File: config.mk
export PLATFORM = ihp-sg13g2
export DESIGN_NAME = sd_cmd_sequencer
export DESIGN_NICKNAME = d
export VERILOG_FILES = /design/src/rtl/sd_cmd_sequencer.sv
export SDC_FILE = /design/constraint.sdc
export NUM_CORES = 1
export LEC_CHECK = 0
export BUFFER_PORTS_ARGS = -buffer_cell sg13g2_buf_1
export CAP_MARGIN = 40
export CORE_UTILIZATION = 31
export DETAILED_ROUTE_END_ITERATION = 8
export GPL_TIMING_DRIVEN = 0
export PLACE_DENSITY = 0.59
export SYNTH_ARGS = -nofsm -noshare
export SYNTH_HDL_FRONTEND = slang
export SYNTH_SLANG_ARGS = --single-unit
File: constraint.sdc
create_clock -name CLK50 -period 1.1 [get_ports CLK50]
set_input_delay 0.22 -clock CLK50 [delete_from_list [all_inputs] [get_ports CLK50]]
set_output_delay 0.22 -clock CLK50 [all_outputs]
set_load 0.005 [all_outputs]
File: src/rtl/sd_cmd_sequencer.sv
// SD command sequencer: serialises a 6-byte SPI command frame through the byte engine,
// then polls response bytes until a valid R1 (bit7 clear) arrives or the poll limit expires.
module sd_cmd_sequencer #(
   parameter int unsigned POLL_MAX = 8
) (
   input  logic        CLK50,
   input  logic        RST,
   input  logic        CMD_STB,
   input  logic [5:0]  CMD_IDX,
   input  logic [31:0] CMD_ARG,
   input  logic [6:0]  CMD_CRC,
   output logic        BUSY,
   output logic        RSP_VALID,
   output logic [7:0]  RSP_R1,
   output logic        RSP_TIMEOUT,
   output logic        SPI_W_STB,
   output logic [7:0]  SPI_W_DATA,
   output logic        SPI_R_STB,
   input  logic [7:0]  SPI_R_DATA,
   input  logic        SPI_DONE
);

   localparam int unsigned IDX_W  = 6;
   localparam int unsigned ARG_W  = 32;
   localparam int unsigned CRC_W  = 7;
   localparam int unsigned BYTE_W = 8;
   localparam int unsigned CNT_W  = 8;
   localparam int unsigned BIDX_W = 3;

   localparam logic [BIDX_W-1:0] LAST_BYTE = BIDX_W'(5);
   localparam logic [CNT_W-1:0]  POLL_LIM  = CNT_W'(POLL_MAX);
   localparam logic [BYTE_W-1:0] R1_NONE   = 8'hFF;

   typedef enum logic [2:0] {
      S_IDLE,
      S_SEND,
      S_WAIT_W,
      S_POLL,
      S_WAIT_R,
      S_FIN
   } state_t;

   state_t              state_q, state_d;
   logic [IDX_W-1:0]    idx_q, idx_d;
   logic [ARG_W-1:0]    arg_q, arg_d;
   logic [CRC_W-1:0]    crc_q, crc_d;
   logic [BIDX_W-1:0]   byte_idx_q, byte_idx_d;
   logic [CNT_W-1:0]    poll_cnt_q, poll_cnt_d;
   logic                busy_q, busy_d;
   logic                rsp_valid_q, rsp_valid_d;
   logic [BYTE_W-1:0]   rsp_r1_q, rsp_r1_d;
   logic                rsp_timeout_q, rsp_timeout_d;
   logic                w_stb_q, w_stb_d;
   logic [BYTE_W-1:0]   w_data_q, w_data_d;
   logic                r_stb_q, r_stb_d;

   // Byte 'sel' of the command frame: start/transmit bits, index, argument MSB first, CRC7 + end bit.
   function automatic logic [BYTE_W-1:0] frame_byte(
      input logic [BIDX_W-1:0] sel,
      input logic [IDX_W-1:0]  idx,
      input logic [ARG_W-1:0]  arg,
      input logic [CRC_W-1:0]  crc
   );
      logic [BYTE_W-1:0] b;
      case (sel)
         BIDX_W'(0): b = {2'b01, idx};
         BIDX_W'(1): b = arg[31:24];
         BIDX_W'(2): b = arg[23:16];
         BIDX_W'(3): b = arg[15:8];
         BIDX_W'(4): b = arg[7:0];
         BIDX_W'(5): b = {crc, 1'b1};
         default:    b = 8'hFF;
      endcase
      return b;
   endfunction

   // Next-state and registered-output logic; strobes are raised on entry to SEND/POLL.
   always_comb begin
      state_d       = state_q;
      idx_d         = idx_q;
      arg_d         = arg_q;
      crc_d         = crc_q;
      byte_idx_d    = byte_idx_q;
      poll_cnt_d    = poll_cnt_q;
      busy_d        = busy_q;
      rsp_valid_d   = 1'b0;
      rsp_r1_d      = rsp_r1_q;
      rsp_timeout_d = rsp_timeout_q;
      w_stb_d       = 1'b0;
      w_data_d      = w_data_q;
      r_stb_d       = 1'b0;

      case (state_q)
         S_IDLE: begin
            if (CMD_STB) begin
               idx_d      = CMD_IDX;
               arg_d      = CMD_ARG;
               crc_d      = CMD_CRC;
               byte_idx_d = '0;
               poll_cnt_d = '0;
               busy_d     = 1'b1;
               w_stb_d    = 1'b1;
               w_data_d   = frame_byte(BIDX_W'(0), CMD_IDX, CMD_ARG, CMD_CRC);
               state_d    = S_SEND;
            end
         end
         S_SEND: begin
            state_d = S_WAIT_W;
         end
         S_WAIT_W: begin
            if (SPI_DONE) begin
               if (byte_idx_q == LAST_BYTE) begin
                  r_stb_d = 1'b1;
                  state_d = S_POLL;
               end else begin
                  byte_idx_d = byte_idx_q + BIDX_W'(1);
                  w_stb_d    = 1'b1;
                  w_data_d   = frame_byte(byte_idx_q + BIDX_W'(1), idx_q, arg_q, crc_q);
                  state_d    = S_SEND;
               end
            end
         end
         S_POLL: begin
            poll_cnt_d = poll_cnt_q + CNT_W'(1);
            state_d    = S_WAIT_R;
         end
         S_WAIT_R: begin
            if (SPI_DONE) begin
               if (!SPI_R_DATA[7]) begin
                  rsp_r1_d      = SPI_R_DATA;
                  rsp_timeout_d = 1'b0;
                  rsp_valid_d   = 1'b1;
                  state_d       = S_FIN;
               end else if (poll_cnt_q == POLL_LIM) begin
                  rsp_r1_d      = R1_NONE;
                  rsp_timeout_d = 1'b1;
                  rsp_valid_d   = 1'b1;
                  state_d       = S_FIN;
               end else begin
                  r_stb_d = 1'b1;
                  state_d = S_POLL;
               end
            end
         end
         S_FIN: begin
            busy_d  = 1'b0;
            state_d = S_IDLE;
         end
         default: begin
            busy_d  = 1'b0;
            state_d = S_IDLE;
         end
      endcase
   end

   always_ff @(posedge CLK50 or negedge RST) begin
      if (!RST) begin
         state_q       <= S_IDLE;
         idx_q         <= '0;
         arg_q         <= '0;
         crc_q         <= '0;
         byte_idx_q    <= '0;
         poll_cnt_q    <= '0;
         busy_q        <= 1'b0;
         rsp_valid_q   <= 1'b0;
         rsp_r1_q      <= '0;
         rsp_timeout_q <= 1'b0;
         w_stb_q       <= 1'b0;
         w_data_q      <= '0;
         r_stb_q       <= 1'b0;
      end else begin
         state_q       <= state_d;
         idx_q         <= idx_d;
         arg_q         <= arg_d;
         crc_q         <= crc_d;
         byte_idx_q    <= byte_idx_d;
         poll_cnt_q    <= poll_cnt_d;
         busy_q        <= busy_d;
         rsp_valid_q   <= rsp_valid_d;
         rsp_r1_q      <= rsp_r1_d;
         rsp_timeout_q <= rsp_timeout_d;
         w_stb_q       <= w_stb_d;
         w_data_q      <= w_data_d;
         r_stb_q       <= r_stb_d;
      end
   end

   assign BUSY        = busy_q;
   assign RSP_VALID   = rsp_valid_q;
   assign RSP_R1      = rsp_r1_q;
   assign RSP_TIMEOUT = rsp_timeout_q;
   assign SPI_W_STB   = w_stb_q;
   assign SPI_W_DATA  = w_data_q;
   assign SPI_R_STB   = r_stb_q;

endmodule

File: ihp-sg13g2_excerpts/config.mk
# Some lines of ihp-sg13g2/config.mk
# The design's config.mk overrides what is set with ?=.
export DONT_USE_CELLS += \
sg13g2_lgcp_1 \
sg13g2_sighold \
sg13g2_slgcp_1 \
sg13g2_dfrbp_2
export CORE_MARGIN ?= 17.5
export PLACE_DENSITY ?= 0.65
export MIN_ROUTING_LAYER    ?= Metal2
export MAX_ROUTING_LAYER    ?= Metal5
File: ihp-sg13g2_excerpts/tech.lef
# Some lines of ihp-sg13g2/lef/sg13g2_tech.lef
LAYER Metal1
  TYPE ROUTING ;
  DIRECTION HORIZONTAL ;
  PITCH 0.42 ;
  WIDTH 0.16 ;
END Metal1
LAYER Metal2
  TYPE ROUTING ;
  DIRECTION VERTICAL ;
  PITCH 0.48 ;
  WIDTH 0.20 ;
END Metal2
LAYER Metal3
  TYPE ROUTING ;
  DIRECTION HORIZONTAL ;
  PITCH 0.42 ;
  WIDTH 0.20 ;
END Metal3
LAYER Metal4
  TYPE ROUTING ;
  DIRECTION VERTICAL ;
  PITCH 0.48 ;
  WIDTH 0.20 ;
END Metal4
LAYER Metal5
  TYPE ROUTING ;
  DIRECTION HORIZONTAL ;
  PITCH 0.42 ;
  WIDTH 0.20 ;
END Metal5
# Some lines of ihp-sg13g2/lef/sg13g2_stdcell.lef
SITE CoreSite
  CLASS CORE ;
  SIZE 0.48 BY 3.78 ;
END CoreSite
File: ihp-sg13g2_excerpts/setRC.tcl
# Some lines of ihp-sg13g2/setRC.tcl
# kohm/um and pF/um, for estimates until the routed wires are extracted.
set_layer_rc -layer Metal2 -resistance 2.53519E-03 -capacitance 1.69121E-04
set_layer_rc -layer Metal3 -resistance 1.54329E-03 -capacitance 1.82832E-04
set_layer_rc -layer Metal4 -resistance 6.31424E-04 -capacitance 1.66454E-04
set_layer_rc -layer Metal5 -resistance 6.84051E-04 -capacitance 8.57431E-05
set_wire_rc -signal -resistance 2.07259E-03 -capacitance 1.73072E-04
set_wire_rc -clock -resistance 2.48603E-03 -capacitance 1.44812E-04
File: ihp-sg13g2_excerpts/cells.lib
/* Excerpt of the cell library that the flow read, with its values unchanged. It holds, for a
   selection of cell families, the type with the most total area after synthesis (run 1). It also
   covers part of the worst setup path after synthesis (run 1). Delay tables are given for some arcs
   of that path, cut to the rows and columns near its slews and loads. Where several tables fit an
   arc's edges, the slowest sets its delay; tables that set no delay on this path are left out.
   Further tables are examples, with their first few index points only. Other cells, attributes and
   tables are omitted. */
/* ihp-sg13g2/lib/sg13g2_stdcell_typ_1p20V_25C.lib */
library (sg13g2_stdcell_typ_1p20V_25C) {
  delay_model : table_lookup;
  capacitive_load_unit (1,pf);
  leakage_power_unit : "1pW";
  time_unit : "1ns";
  voltage_unit : "1V";
  nom_temperature : 25;
  nom_voltage : 1.2;
  operating_conditions (sg13g2_stdcell_typ_1p20V_25C) {
    process : 1;
    temperature : 25;
    voltage : 1.2;
  }
  power_lut_template (POWER_7x7ds1) {
    variable_1 : input_transition_time;
    variable_2 : total_output_net_capacitance;
  }
  lu_table_template (TIMING_DELAY_7x7ds1) {
    variable_1 : input_net_transition;
    variable_2 : total_output_net_capacitance;
  }
  power_lut_template (passive_POWER_7x1ds1) {
    variable_1 : input_transition_time;
  }
  cell (sg13g2_a21o_1) {
    area : 12.7008;
    pin (X) {
      direction : "output";
      function : "((A1*A2)+B1)";
      timing () {
        related_pin : "A2";
        timing_sense : positive_unate;
        timing_type : combinational;
        when : "!B1";
        cell_fall (TIMING_DELAY_7x7ds1) {
          index_1 ("0.174, 0.3294, 0.6408");
          index_2 ("0.001, 0.0234, 0.039");
          values ( \
            "0.153553, 0.220067, 0.256482", \
            "0.18601, 0.25557, 0.292401", \
            "0.229472, 0.306266, 0.343796" \
          );
        }
      }
    }
    pin (A1) {
      direction : "input";
      capacitance : 0.00271758;
    }
    pin (A2) {
      direction : "input";
      capacitance : 0.00280734;
    }
    pin (B1) {
      direction : "input";
      capacitance : 0.00263163;
    }
  }
  cell (sg13g2_a22oi_1) {
    area : 10.8486;
    pin (Y) {
      direction : "output";
      function : "!((A1*A2)+(B1*B2))";
      timing () {
        related_pin : "A2";
        timing_sense : negative_unate;
        timing_type : combinational;
        when : "(A1 * B1)";
        cell_rise (TIMING_DELAY_7x7ds1) {
          index_1 ("0.0186, 0.0966");
          index_2 ("0.001, 0.0234, 0.039");
          values ( \
            "0.0613914, 0.19217, 0.281642", \
            "0.0914372, 0.225951, 0.315976" \
          );
        }
      }
    }
    pin (A1) {
      direction : "input";
      capacitance : 0.00310361;
    }
    pin (A2) {
      direction : "input";
      capacitance : 0.00309569;
    }
    pin (B1) {
      direction : "input";
      capacitance : 0.00303787;
    }
    pin (B2) {
      direction : "input";
      capacitance : 0.00301539;
    }
  }
  cell (sg13g2_buf_4) {
    area : 14.5152;
    pin (X) {
      direction : "output";
      function : "A";
      timing () {
        related_pin : "A";
        timing_sense : positive_unate;
        timing_type : combinational;
        cell_fall (TIMING_DELAY_7x7ds1) {
          index_1 ("0.0186, 0.0966");
          index_2 ("0.001, 0.0936");
          values ( \
            "0.0624446, 0.126646", \
            "0.0998451, 0.165055" \
          );
        }
      }
    }
    pin (A) {
      direction : "input";
      capacitance : 0.00370215;
    }
  }
  cell (sg13g2_dfrbpq_1) {
    area : 48.9888;
    cell_leakage_power : 510.516;
    pin (Q) {
      direction : "output";
      function : "IQ";
      timing () {
        related_pin : "CLK";
        timing_sense : non_unate;
        timing_type : rising_edge;
        cell_fall (TIMING_DELAY_7x7ds1) {
          index_1 ("0.0186, 0.0966, 0.174");
          index_2 ("0.001, 0.0234");
          values ( \
            "0.154285, 0.209118", \
            "0.191894, 0.246853", \
            "0.217177, 0.272107" \
          );
        }
      }
    }
    pin (CLK) {
      direction : "input";
      capacitance : 0.00276968;
      internal_power () {
        rise_power (passive_POWER_7x1ds1) {
          index_1 ("0.0186, 0.0966, 0.174");
          values ( \
            "0.0110468, 0.0106605, 0.0106869" \
          );
        }
      }
    }
    pin (D) {
      direction : "input";
      capacitance : 0.00141962;
    }
    pin (RESET_B) {
      direction : "input";
      capacitance : 0.00508666;
    }
    ff (IQ,IQN) {
      clear : "RESET_B'";
      clocked_on : "CLK";
      next_state : "D";
    }
  }
  cell (sg13g2_inv_1) {
    area : 5.4432;
    cell_leakage_power : 63.0032;
    pin (Y) {
      direction : "output";
      function : "!(A)";
    }
    pin (A) {
      direction : "input";
      capacitance : 0.00286745;
    }
  }
  cell (sg13g2_mux2_1) {
    area : 18.144;
    cell_leakage_power : 246.339;
    pin (X) {
      direction : "output";
      function : "(!S*A0)+(S*A1)";
      internal_power () {
        related_pin : "S";
        rise_power (POWER_7x7ds1) {
          index_1 ("0.0186, 0.0966, 0.174");
          index_2 ("0.001, 0.0234");
          values ( \
            "0.00907677, 0.00945737", \
            "0.00898543, 0.00934673", \
            "0.00895423, 0.00924473" \
          );
        }
      }
    }
    pin (A0) {
      direction : "input";
      capacitance : 0.00278055;
    }
    pin (A1) {
      direction : "input";
      capacitance : 0.00288461;
    }
    pin (S) {
      direction : "input";
      capacitance : 0.00505031;
    }
  }
  cell (sg13g2_nand4_1) {
    area : 10.8864;
    pin (Y) {
      direction : "output";
      function : "!(A*B*C*D)";
      timing () {
        related_pin : "C";
        timing_sense : negative_unate;
        timing_type : combinational;
        cell_fall (TIMING_DELAY_7x7ds1) {
          index_1 ("0.0186, 0.0966");
          index_2 ("0.001, 0.0234");
          values ( \
            "0.0791897, 0.257114", \
            "0.10484, 0.287102" \
          );
        }
      }
    }
    pin (A) {
      direction : "input";
      capacitance : 0.00287103;
    }
    pin (B) {
      direction : "input";
      capacitance : 0.00301034;
    }
    pin (C) {
      direction : "input";
      capacitance : 0.00302907;
    }
    pin (D) {
      direction : "input";
      capacitance : 0.00299934;
    }
  }
  cell (sg13g2_nor4_2) {
    area : 21.7728;
    pin (Y) {
      direction : "output";
      function : "!(A+B+C+D)";
      timing () {
        related_pin : "A";
        timing_sense : negative_unate;
        timing_type : combinational;
        cell_rise (TIMING_DELAY_7x7ds1) {
          index_1 ("0.0186, 0.0966, 0.174");
          index_2 ("0.001, 0.0468");
          values ( \
            "0.111204, 0.386114", \
            "0.13666, 0.41212", \
            "0.153314, 0.431654" \
          );
        }
      }
    }
    pin (A) {
      direction : "input";
      capacitance : 0.00575888;
    }
    pin (B) {
      direction : "input";
      capacitance : 0.00571716;
    }
    pin (C) {
      direction : "input";
      capacitance : 0.00567206;
    }
    pin (D) {
      direction : "input";
      capacitance : 0.00553397;
    }
  }
  cell (sg13g2_o21ai_1) {
    area : 9.072;
    cell_leakage_power : 126.64;
    pin (Y) {
      direction : "output";
      function : "!((A1+A2)*B1)";
    }
    pin (A1) {
      direction : "input";
      capacitance : 0.00337155;
    }
    pin (A2) {
      direction : "input";
      capacitance : 0.0033406;
    }
    pin (B1) {
      direction : "input";
      capacitance : 0.00320963;
    }
  }
}
# The excerpt's cells in the synthesized netlist (run 1)
synth_cells_by_type:
  columns: ["cell", "count", "area_um2"]
  rows:
  - ["dfrbpq_1", 79, 3870.1]
  - ["mux2_1", 55, 997.9]
  - ["o21ai_1", 30, 272.2]
  - ["inv_1", 35, 190.5]
  - ["a22oi_1", 14, 151.9]
  - ["a21o_1", 10, 127.0]
  - ["buf_4", 7, 101.6]
  - ["nand4_1", 5, 54.4]
  - ["nor4_2", 1, 21.8]
  - ["types not in the excerpt (22)", 123, 1192.1]
  - ["all cells", 359, 6979.5]

# Cell delays on the worst setup path before layout (run 1)
# Ideal clock, no wire load.
synth_path_start:
  path_type: "reg-to-reg"
  launch_clk_at_ns: 0.0000
synth_arcs:
  columns: ["cell", "pins", "edges", "input_transition_ns", "fanout", "load_pF", "arc_delay_ns"]
  rows:
  - ["dfrbpq_1", "CLK->Q", "rise->fall", 0.0000, 6, 0.0206, 0.1934]
  - ["nor4_2", "A->Y", "fall->rise", 0.0708, 1, 0.0031, 0.1411]
  - ["nand4_1", "C->Y", "rise->fall", 0.0920, 5, 0.0142, 0.2110]
  - ["a21o_1", "A2->X", "fall->fall", 0.1910, 1, 0.0036, 0.1647]
  - ["buf_4", "A->X", "fall->fall", 0.0316, 8, 0.0241, 0.0848]
  - ["a22oi_1", "A2->Y", "fall->rise", 0.0336, 1, 0.0014, 0.0696]
synth_path_end:
  t_arrival_ns: 0.8645
  required_time_ns: 0.9720
  setup_slack_ns: 0.1075

==> flow_summary_export.csv, run 1 <==
group,metric,value,unit
finish,stdcell_area,9150,um^2
placed_design,placed_area,7770,um^2
timing,setup-violations-final,0,
clock_network,cts_tree,"done",
finish,finish.utilization,41.4,%
floorplan,initial_core_util,31.6,%
clock_network,clock_latency,290,ps
timing,rsz0062_at_grt,"true",
setup_path,critPathLaunch,"byte_idx_q[0]$_DFFE_PN0P_",
global_routing,grt_pass1_vias,3405,
floorplan,die_height,185,um
clock_network,h-tree-depth,4,
placed_design,place_inst,468,
drt,routed_wl,15.8,mm
setup_path,slowest_delay,200,ps
setup_path,worst_setup_path_end_kind,"register",
logic_synthesis,synth_top_area_cell,"dfrbpq_1",
floorplan,well_tap_count,0,
setup_path,cp.required,1250,ps
status,status,"finished with violations",
setup_path,rr_worst_depth,7,
pwr,switchingPower,3.09,mW
setup_path,timing.rr.end,"SPI_W_DATA[1]$_DFFE_PN0P_",
logic_synthesis,synth-xor-area-share,0.832,%
global_routing,grt_pass1_wl,23.9,mm
logic_synthesis,ys.flop_type,"dfrbpq_1",
placed_design,place.gp.congestion,0.506,
logic_synthesis,synthSimpleGateAreaFrac,11.2,%
finish,drive_above_1_share,15.9,%
pwr,p_leak,879,nW
floorplan,dieArea,34200,um^2
drt,vias,3160,
setup_path,crit_fanout,8,
global_routing,grt_max_degree,17,
pwr,total_power,13.0,mW
global_routing,overflow,0,
setup_path,path_cells,"buf_2 > buf_4 > buf_2 > buf_8 > a221oi_1 > a21o_1 > a221oi_1",
pwr,intPower,9.93,mW
drt,drt_first_pass_iters,4,
logic_synthesis,synthTopCellsByArea,"dfrbpq_1, mux2_1, o21ai_1",
timing,tightest_slew,257,ps
clock_network,cts_sinks,79,
clock_network,cts_max_path_buffers,2,
logic_synthesis,yosysMostFrequentCell,"dfrbpq_1",
pwr,clkPwrFrac,23.8,%
setup_path,timing.reg2reg.setup_slack,20,ps
logic_synthesis,synth_area,6980,um^2
logic_synthesis,synth_top_area_share,55.5,%
timing,fmax,925,MHz
logic_synthesis,synth_comb_area_leader,"multiplexers",
drt,drc,0,
finish,fin_nets,561,
logic_synthesis,avgSynthCellArea,19.4,um^2
global_routing,antenna_found_initial,0,
finish,area_delta_synth_final,31.1,%
setup_path,crit_path_end,"SPI_W_DATA[1]$_DFFE_PN0P_",
clock_network,numCtsBuffers,17,
placed_design,hpwlAfterDp,12.0,mm
finish,fill_cells,1335,
logic_synthesis,yosysSeqAreaShare,55.5,%
global_routing,track_usage,6.34,%
floorplan,num_rows,39,
timing,hold_violations,0,
setup_path,startpoint_type,"register",
drt,wl_per_cell,31.5,um
timing,drv_slew,0,
floorplan,io_pins,78,
timing,post-route-period-util,98.3,%
pwr,seqPwrFrac,46.9,%
finish,instances_no_fill,503,
placed_design,port_buffers,77,
clock_network,clock-root-buffer,"buf_8",
drt,via_per_inst,6.28,
setup_path,r2r-start,"byte_idx_q[0]$_DFFE_PN0P_",
logic_synthesis,syn_inst,359,
drt,ant_nets,0,
finish,diodes,0,
status,violations,"max-fanout violations",
worst_hold_path,min-delay-start,"SPI_R_DATA[0]",
floorplan,core,22100,um^2
pwr,power.density,1420,nW/um^2
logic_synthesis,ys_ff_latch,79,
timing,tns,0,ps
logic_synthesis,yosys_warnings,1,
drt,drt_iter0_drc,215,
pwr,p_sw_share,23.7,%
logic_synthesis,ys_types,31,
logic_synthesis,ys_top_cells_by_count,"dfrbpq_1, mux2_1, inv_1",
clock_network,clk_pin_slew,30,ps
worst_hold_path,hold_path_class,"primary input to register",
setup_path,cpMaxStageDelayCell,"dfrbpq_2",
timing,fin_worst_skew,5.47,ps
logic_synthesis,synthMuxAreaShare,14.3,%
setup_path,path_class,"register to register",
setup_path,arrival,1230,ps
pwr,ir_drop,16100,uV
logic_synthesis,syn_nets,416,
flow_run,max_cap_violations,0,
timing,drv_fanout,1,
logic_synthesis,synth_compound_area_share,12.2,%
floorplan,die_w,185,um
timing,relSlewSlack,89.7,%
pwr,pwr-share-comb,29.4,%
timing,fin_crit,1080,ps
## worst min path at each step
stage,end,slack [ps],cells past startpoint
detailed placement,SPI_W_DATA[7]$_DFFE_PN0P_,280,2
finish,RSP_R1[0]$_DFFE_PN0P_,90,3
CTS,RSP_R1[1]$_DFFE_PN0P_,70,3
global route,RSP_R1[1]$_DFFE_PN0P_,70,3
floorplan,SPI_W_DATA[0]$_DFFE_PN0P_,280,2
global placement,RSP_R1[6]$_DFFE_PN0P_,280,2
## routing by layer
| layer | global-route usage, % | wire length [um] | part of all wire [%] | vias to the layer above |
|---|---|---|---|---|
| Metal3 | 10.3 | 7180 | 45 | 78 |
| Metal1 | - | - | - | 1630 |
| Metal2 | 15.4 | 8200 | 52 | 1452 |
| Metal5 | 0 | 0 | 0 | - |
| Metal4 | 0.131 | 456 | 2.9 | 0 |
## critical path: cells and delay by family (launching register included)
kind                   cells  cell delay (ps)
DFF                        1              200
AOI/OAI and AO/OA          3              320
buffers and inverters      4              410
## state kept, by name, indices dropped and copies added, names as in the netlist
| signal | count |
|---|---|
| poll_cnt_q | 8 |
| SPI_W_STB | 1 |
| RSP_VALID | 1 |
| byte_idx_q | 3 |
| SPI_W_DATA | 8 |
| RSP_R1 | 8 |
| SPI_R_STB | 1 |
| BUSY | 1 |
| arg_q | 32 |
| state_q | 3 |
| crc_q | 7 |
| idx_q | 6 |
## power groups by stage
stage | clock (mW) | sequential [mW] | combinational [mW]
after floorplan | 0 | 5.94 | 2.20
after global placement | 0 | 6.10 | 2.95
after detailed placement | 0 | 6.11 | 3.14
after CTS | 3.14 | 6.09 | 3.52
after global routing | 3.26 | 6.21 | 4.17
final | 3.09 | 6.10 | 3.83
## placed cells by master, fill, tap and decap left out, types with 2 or more instances in the layout
| cell | synthesis | final |
|---|---|---|
| buf_16 | 0 | 20 |
| buf_8 | 1 | 18 |
| inv_2 | 0 | 2 |
| nor2_2 | 2 | 3 |
| nor2b_1 | 10 | 7 |
| or2_1 | 3 | 3 |
| nor3_1 | 8 | 7 |
| nor2b_2 | 0 | 3 |
| nand4_1 | 5 | 5 |
| mux2_1 | 55 | 55 |
| buf_2 | 5 | 8 |
| buf_4 | 7 | 7 |
| dfrbpq_1 | 79 | 72 |
| and2_1 | 4 | 3 |
| nand3_1 | 8 | 8 |
| nand2b_1 | 9 | 8 |
| nand2_2 | 1 | 3 |
| xor2_1 | 3 | 3 |
| nand3b_1 | 2 | 2 |
| nor2_1 | 9 | 8 |
| dfrbpq_2 | 0 | 7 |
| a21oi_1 | 12 | 9 |
| nand2_1 | 16 | 14 |
| o21ai_1 | 30 | 30 |
| inv_1 | 35 | 33 |
| a21o_1 | 10 | 10 |
| nor4_1 | 5 | 5 |
| a21oi_2 | 1 | 4 |
| a221oi_1 | 12 | 12 |
| buf_1 | 9 | 112 |
| a22oi_1 | 14 | 14 |
## cell families (layout without fill, tap and decap cells)
| kind of cell | Yosys count | in the layout |
|---|---|---|
| XOR/XNOR | 4 | 4 |
| flip-flops | 79 | 79 |
| buffers and inverters | 57 | 201 |
| AND/OR/NAND/NOR | 85 | 85 |
| AO/OA/AOI/OAI | 79 | 79 |
| multiplexers | 55 | 55 |
## stage by stage
stage / setup WS [ps] / hold WS (ps)
2_1_floorplan: 107 / 277
3_3_place_gp: -1230 / 283
3_5_place_dp: -627 / 285
4_1_cts: -20.0 / 70.4
5_1_grt: -50.7 / 68.0
6_report: 18.4 / 85.8
## what timing repair did
item,CTS,global route
endpoints found under the setup margin,74,60
setup buffers,9,12
cloned,0,0
pin swaps,13,17
resized for setup,52,37
hold buffers,0,0
## layout make-up
class,instances,area [um^2],area share [%]
multi-input cells,223,2740,29.9
clock inverters,1,5.44,0.0595
plain buffers,18,274,2.99
flip-flops and latches,79,3880,42.4
clock buffers,17,749,8.19
repair buffers,130,1300,14.2
inverters,35,207,2.26
No activity file was read; power rests on OpenSTA's default activity.
==> run 2: changes to the inputs <==
Settings changed: CORE_UTILIZATION 31 to 56, PLACE_DENSITY 0.59 to 0.91, SLEW_MARGIN from default to 10.
==> run 2 against run 1 <==
Net effect:
- combinational power grew 2%
- setup slack got worse by 100 ps
- hold slack got worse by 35 ps
- largest cell class unchanged
- via count increased by 6.0%
- fmax is 8.6% lower
- the flow finishes with violations (max-fanout violations, negative setup slack)
- clock power down 41%
- core utilization up 30 points
==> flow_summary_export.csv, run 2 (synthesis results as in run 1) <==
group,metric,value,unit
status,status,"finished with violations",
status,violations,"max-fanout violations, negative setup slack",
pwr,ir_drop,19300,uV
timing,hold_violations,0,
finish,final_common_cell,"buf_1",
worst_hold_path,hold_path_class,"primary input to register",
floorplan,initial_core_util,57.2,%
timing,fin_worst_skew,5.84,ps
drt,vias,3349,
setup_path,timing.rr.end,"SPI_W_DATA[2]$_DFFE_PN0P_",
finish,largest_register,"arg_q",
global_routing,grtUsagemetal2,24.3,%
timing,drv_fanout,1,
setup_path,cpMaxStageDelayCell,"dfrbpq_2",
finish,drive_above_1_share,14.5,%
clock_network,ctsHoldBuffers,0,
drt,via_per_inst,6.63,
finish,stdcell_area,8750,um^2
drt,routed-wl-metal3,6.58,mm
floorplan,num_rows,29,
placed_design,dp_slack,-560,ps
timing,hold_ws,50.4,ps
clock_network,clock-root-buffer,"buf_4",
placed_design,placed_area,7760,um^2
global_routing,grt_pass1_vias,3357,
timing,rsz0062_at_grt,"true",
drt,wl_metal4,1.40,mm
drt,wl_metal2,7.71,mm
pwr,clkPwrFrac,15.4,%
timing,fmax,845,MHz
timing,fin_crit,1180,ps
worst_hold_path,whs_path_depth,3,
clock_network,h-tree-depth,4,
timing,relSlewSlack,89.9,%
setup_path,crit_path_end,"SPI_W_DATA[2]$_DFFE_PN0P_",
drt,routed_wl,15.7,mm
timing,tightest_slew,254,ps
clock_network,cts_max_path_buffers,2,
finish,area_delta_synth_final,25.3,%
timing,setup-violations-final,3,
floorplan,core,12200,um^2
clock_network,numCtsBuffers,17,
placed_design,hpwlAfterDp,11.2,mm
finish,layout_common_cells,"buf_1, dfrbpq_1, mux2_1, buf_8, inv_1",
finish,finish.utilization,71.7,%
setup_path,r2r-start,"state_q[1]$_DFFE_PN0P_",
pwr,p_leak,298,nW
global_routing,antenna_found_initial,0,
floorplan,well_tap_count,0,
setup_path,timing.reg2reg.setup_slack,-80,ps
global_routing,overflow,0,
finish,fin_nets,563,
setup_path,critPathLaunch,"state_q[1]$_DFFE_PN0P_",
drt,wl_per_cell,31.1,um
floorplan,io_pins,78,
setup_path,path_cells,"buf_2 > buf_4 > nand2b_1 > a21oi_2 > nand2_2 > buf_1 > a221oi_1",
flow_run,max_cap_violations,0,
pwr,switchingPower,3.02,mW
finish,multi_input_area,2730,um^2
drt,drt_iter0_drc,311,
drt,drc,0,
pwr,p_sw_share,25.5,%
clock_network,cts_sinks,79,
global_routing,grt_util_metal4,1.46,%
global_routing,top_usage_layer,"Metal2",
pwr,intPower,8.85,mW
global_routing,grt_pass1_wl,23.3,mm
placed_design,port_buffers,77,
finish,largest_reg_flops,32,
placed_design,place.gp.congestion,0.523,
finish,fill_cells,466,
pwr,power.density,1360,nW/um^2
setup_path,arrival,1360,ps
floorplan,dieArea,21500,um^2
setup_path,crit_fanout,8,
timing,tns,-116,ps
setup_path,cp.required,1270,ps
timing,drv_slew,0,
timing,post-route-period-util,108,%
setup_path,slowest_delay,190,ps
finish,diodes,0,
timing,finalWorstSetupSlack,-83.3,ps
clock_network,clk_pin_slew,30,ps
global_routing,grt_max_degree,17,
drt,ant_nets,0,
clock_network,clock_latency,330,ps
global_routing,track_usage,9.82,%
setup_path,rr_worst_depth,7,
pwr,seqPwrFrac,51.7,%
drt,drt_first_pass_iters,5,
setup_path,path_class,"register to register",
clock_network,cts_tree,"done",
floorplan,die_w,147,um
global_routing,use_metal3,14.8,%
setup_path,worst_setup_path_end_kind,"register",
finish,seq_area,3880,um^2
pwr,pwr-share-comb,32.9,%
floorplan,die_height,147,um
setup_path,startpoint_type,"register",
==> run 2: changes by cell type in the layout (fill, tap and decap cells not counted), moves of 2 or more <==
cell      change
nor2b_1       +2
dfrbpq_1      +3
nor2b_2       -2
buf_1         +3
dfrbpq_2      -3
buf_8        +16
buf_16       -17
==> run 2: layout make-up <==
type | count | share of cell area [%]
inverters | 35 | 2.22
clock buffers | 17 | 4.48
multi-input cells | 223 | 31.2
repair buffers | 131 | 14.8
plain buffers | 19 | 2.88
clock inverters | 1 | 0.0622
flip-flops and latches | 79 | 44.3
==> run 2: critical path: cells and delay by family (launching register included) <==
family	cells	cell delay (ps)
buffers and inverters	3	270
AO/OA/AOI/OAI	2	290
AND/OR/NAND/NOR	2	260
flip-flops	1	190
==> run 2: routing by layer <==
metal | share of wire, % | vias up
Metal5 | 0.13 | -
Metal4 | 8.9 | 6
Metal3 | 42 | 172
Metal2 | 49 | 1550
Metal1 | - | 1621
==> run 2: power by group through the flow <==
stage                     clock network (mW)  logic [mW]  registers [mW]
final                                   1.82        3.91            6.14
after global routing                    1.97        4.19            6.23
after CTS                               1.84        3.51            6.11
after detailed placement                   0        3.09            6.13
after global placement                     0        2.84            6.10
after floorplan                            0        2.20            5.94
==> run 2: stage by stage <==
step                      power (mW)  std cells
after floorplan                 8.14        359
after global placement          8.94        436
after detailed placement        9.21        466
after CTS                       11.5        493
after global routing            12.4        505
final                           11.9        505
==> run 2: what timing repair did <==
action                                  CTS  global route
pin swaps                                 8            16
gates resized for setup                  53            29
endpoints found under the setup margin   72            31
setup buffers                            11            14
==> run 2: worst min-delay path by stage <==
stage | endpoint | start | slack [ps]
final | RSP_R1[0]$_DFFE_PN0P_ | SPI_R_DATA[0] | 50
after global routing | RSP_R1[0]$_DFFE_PN0P_ | SPI_R_DATA[0] | 20
after CTS | RSP_R1[0]$_DFFE_PN0P_ | SPI_R_DATA[0] | 40
after detailed placement | RSP_R1[0]$_DFFE_PN0P_ | RSP_R1[0]$_DFFE_PN0P_ | 290
after global placement | RSP_R1[3]$_DFFE_PN0P_ | RSP_R1[3]$_DFFE_PN0P_ | 280
after floorplan | SPI_W_DATA[0]$_DFFE_PN0P_ | SPI_W_DATA[0]$_DFFE_PN0P_ | 280
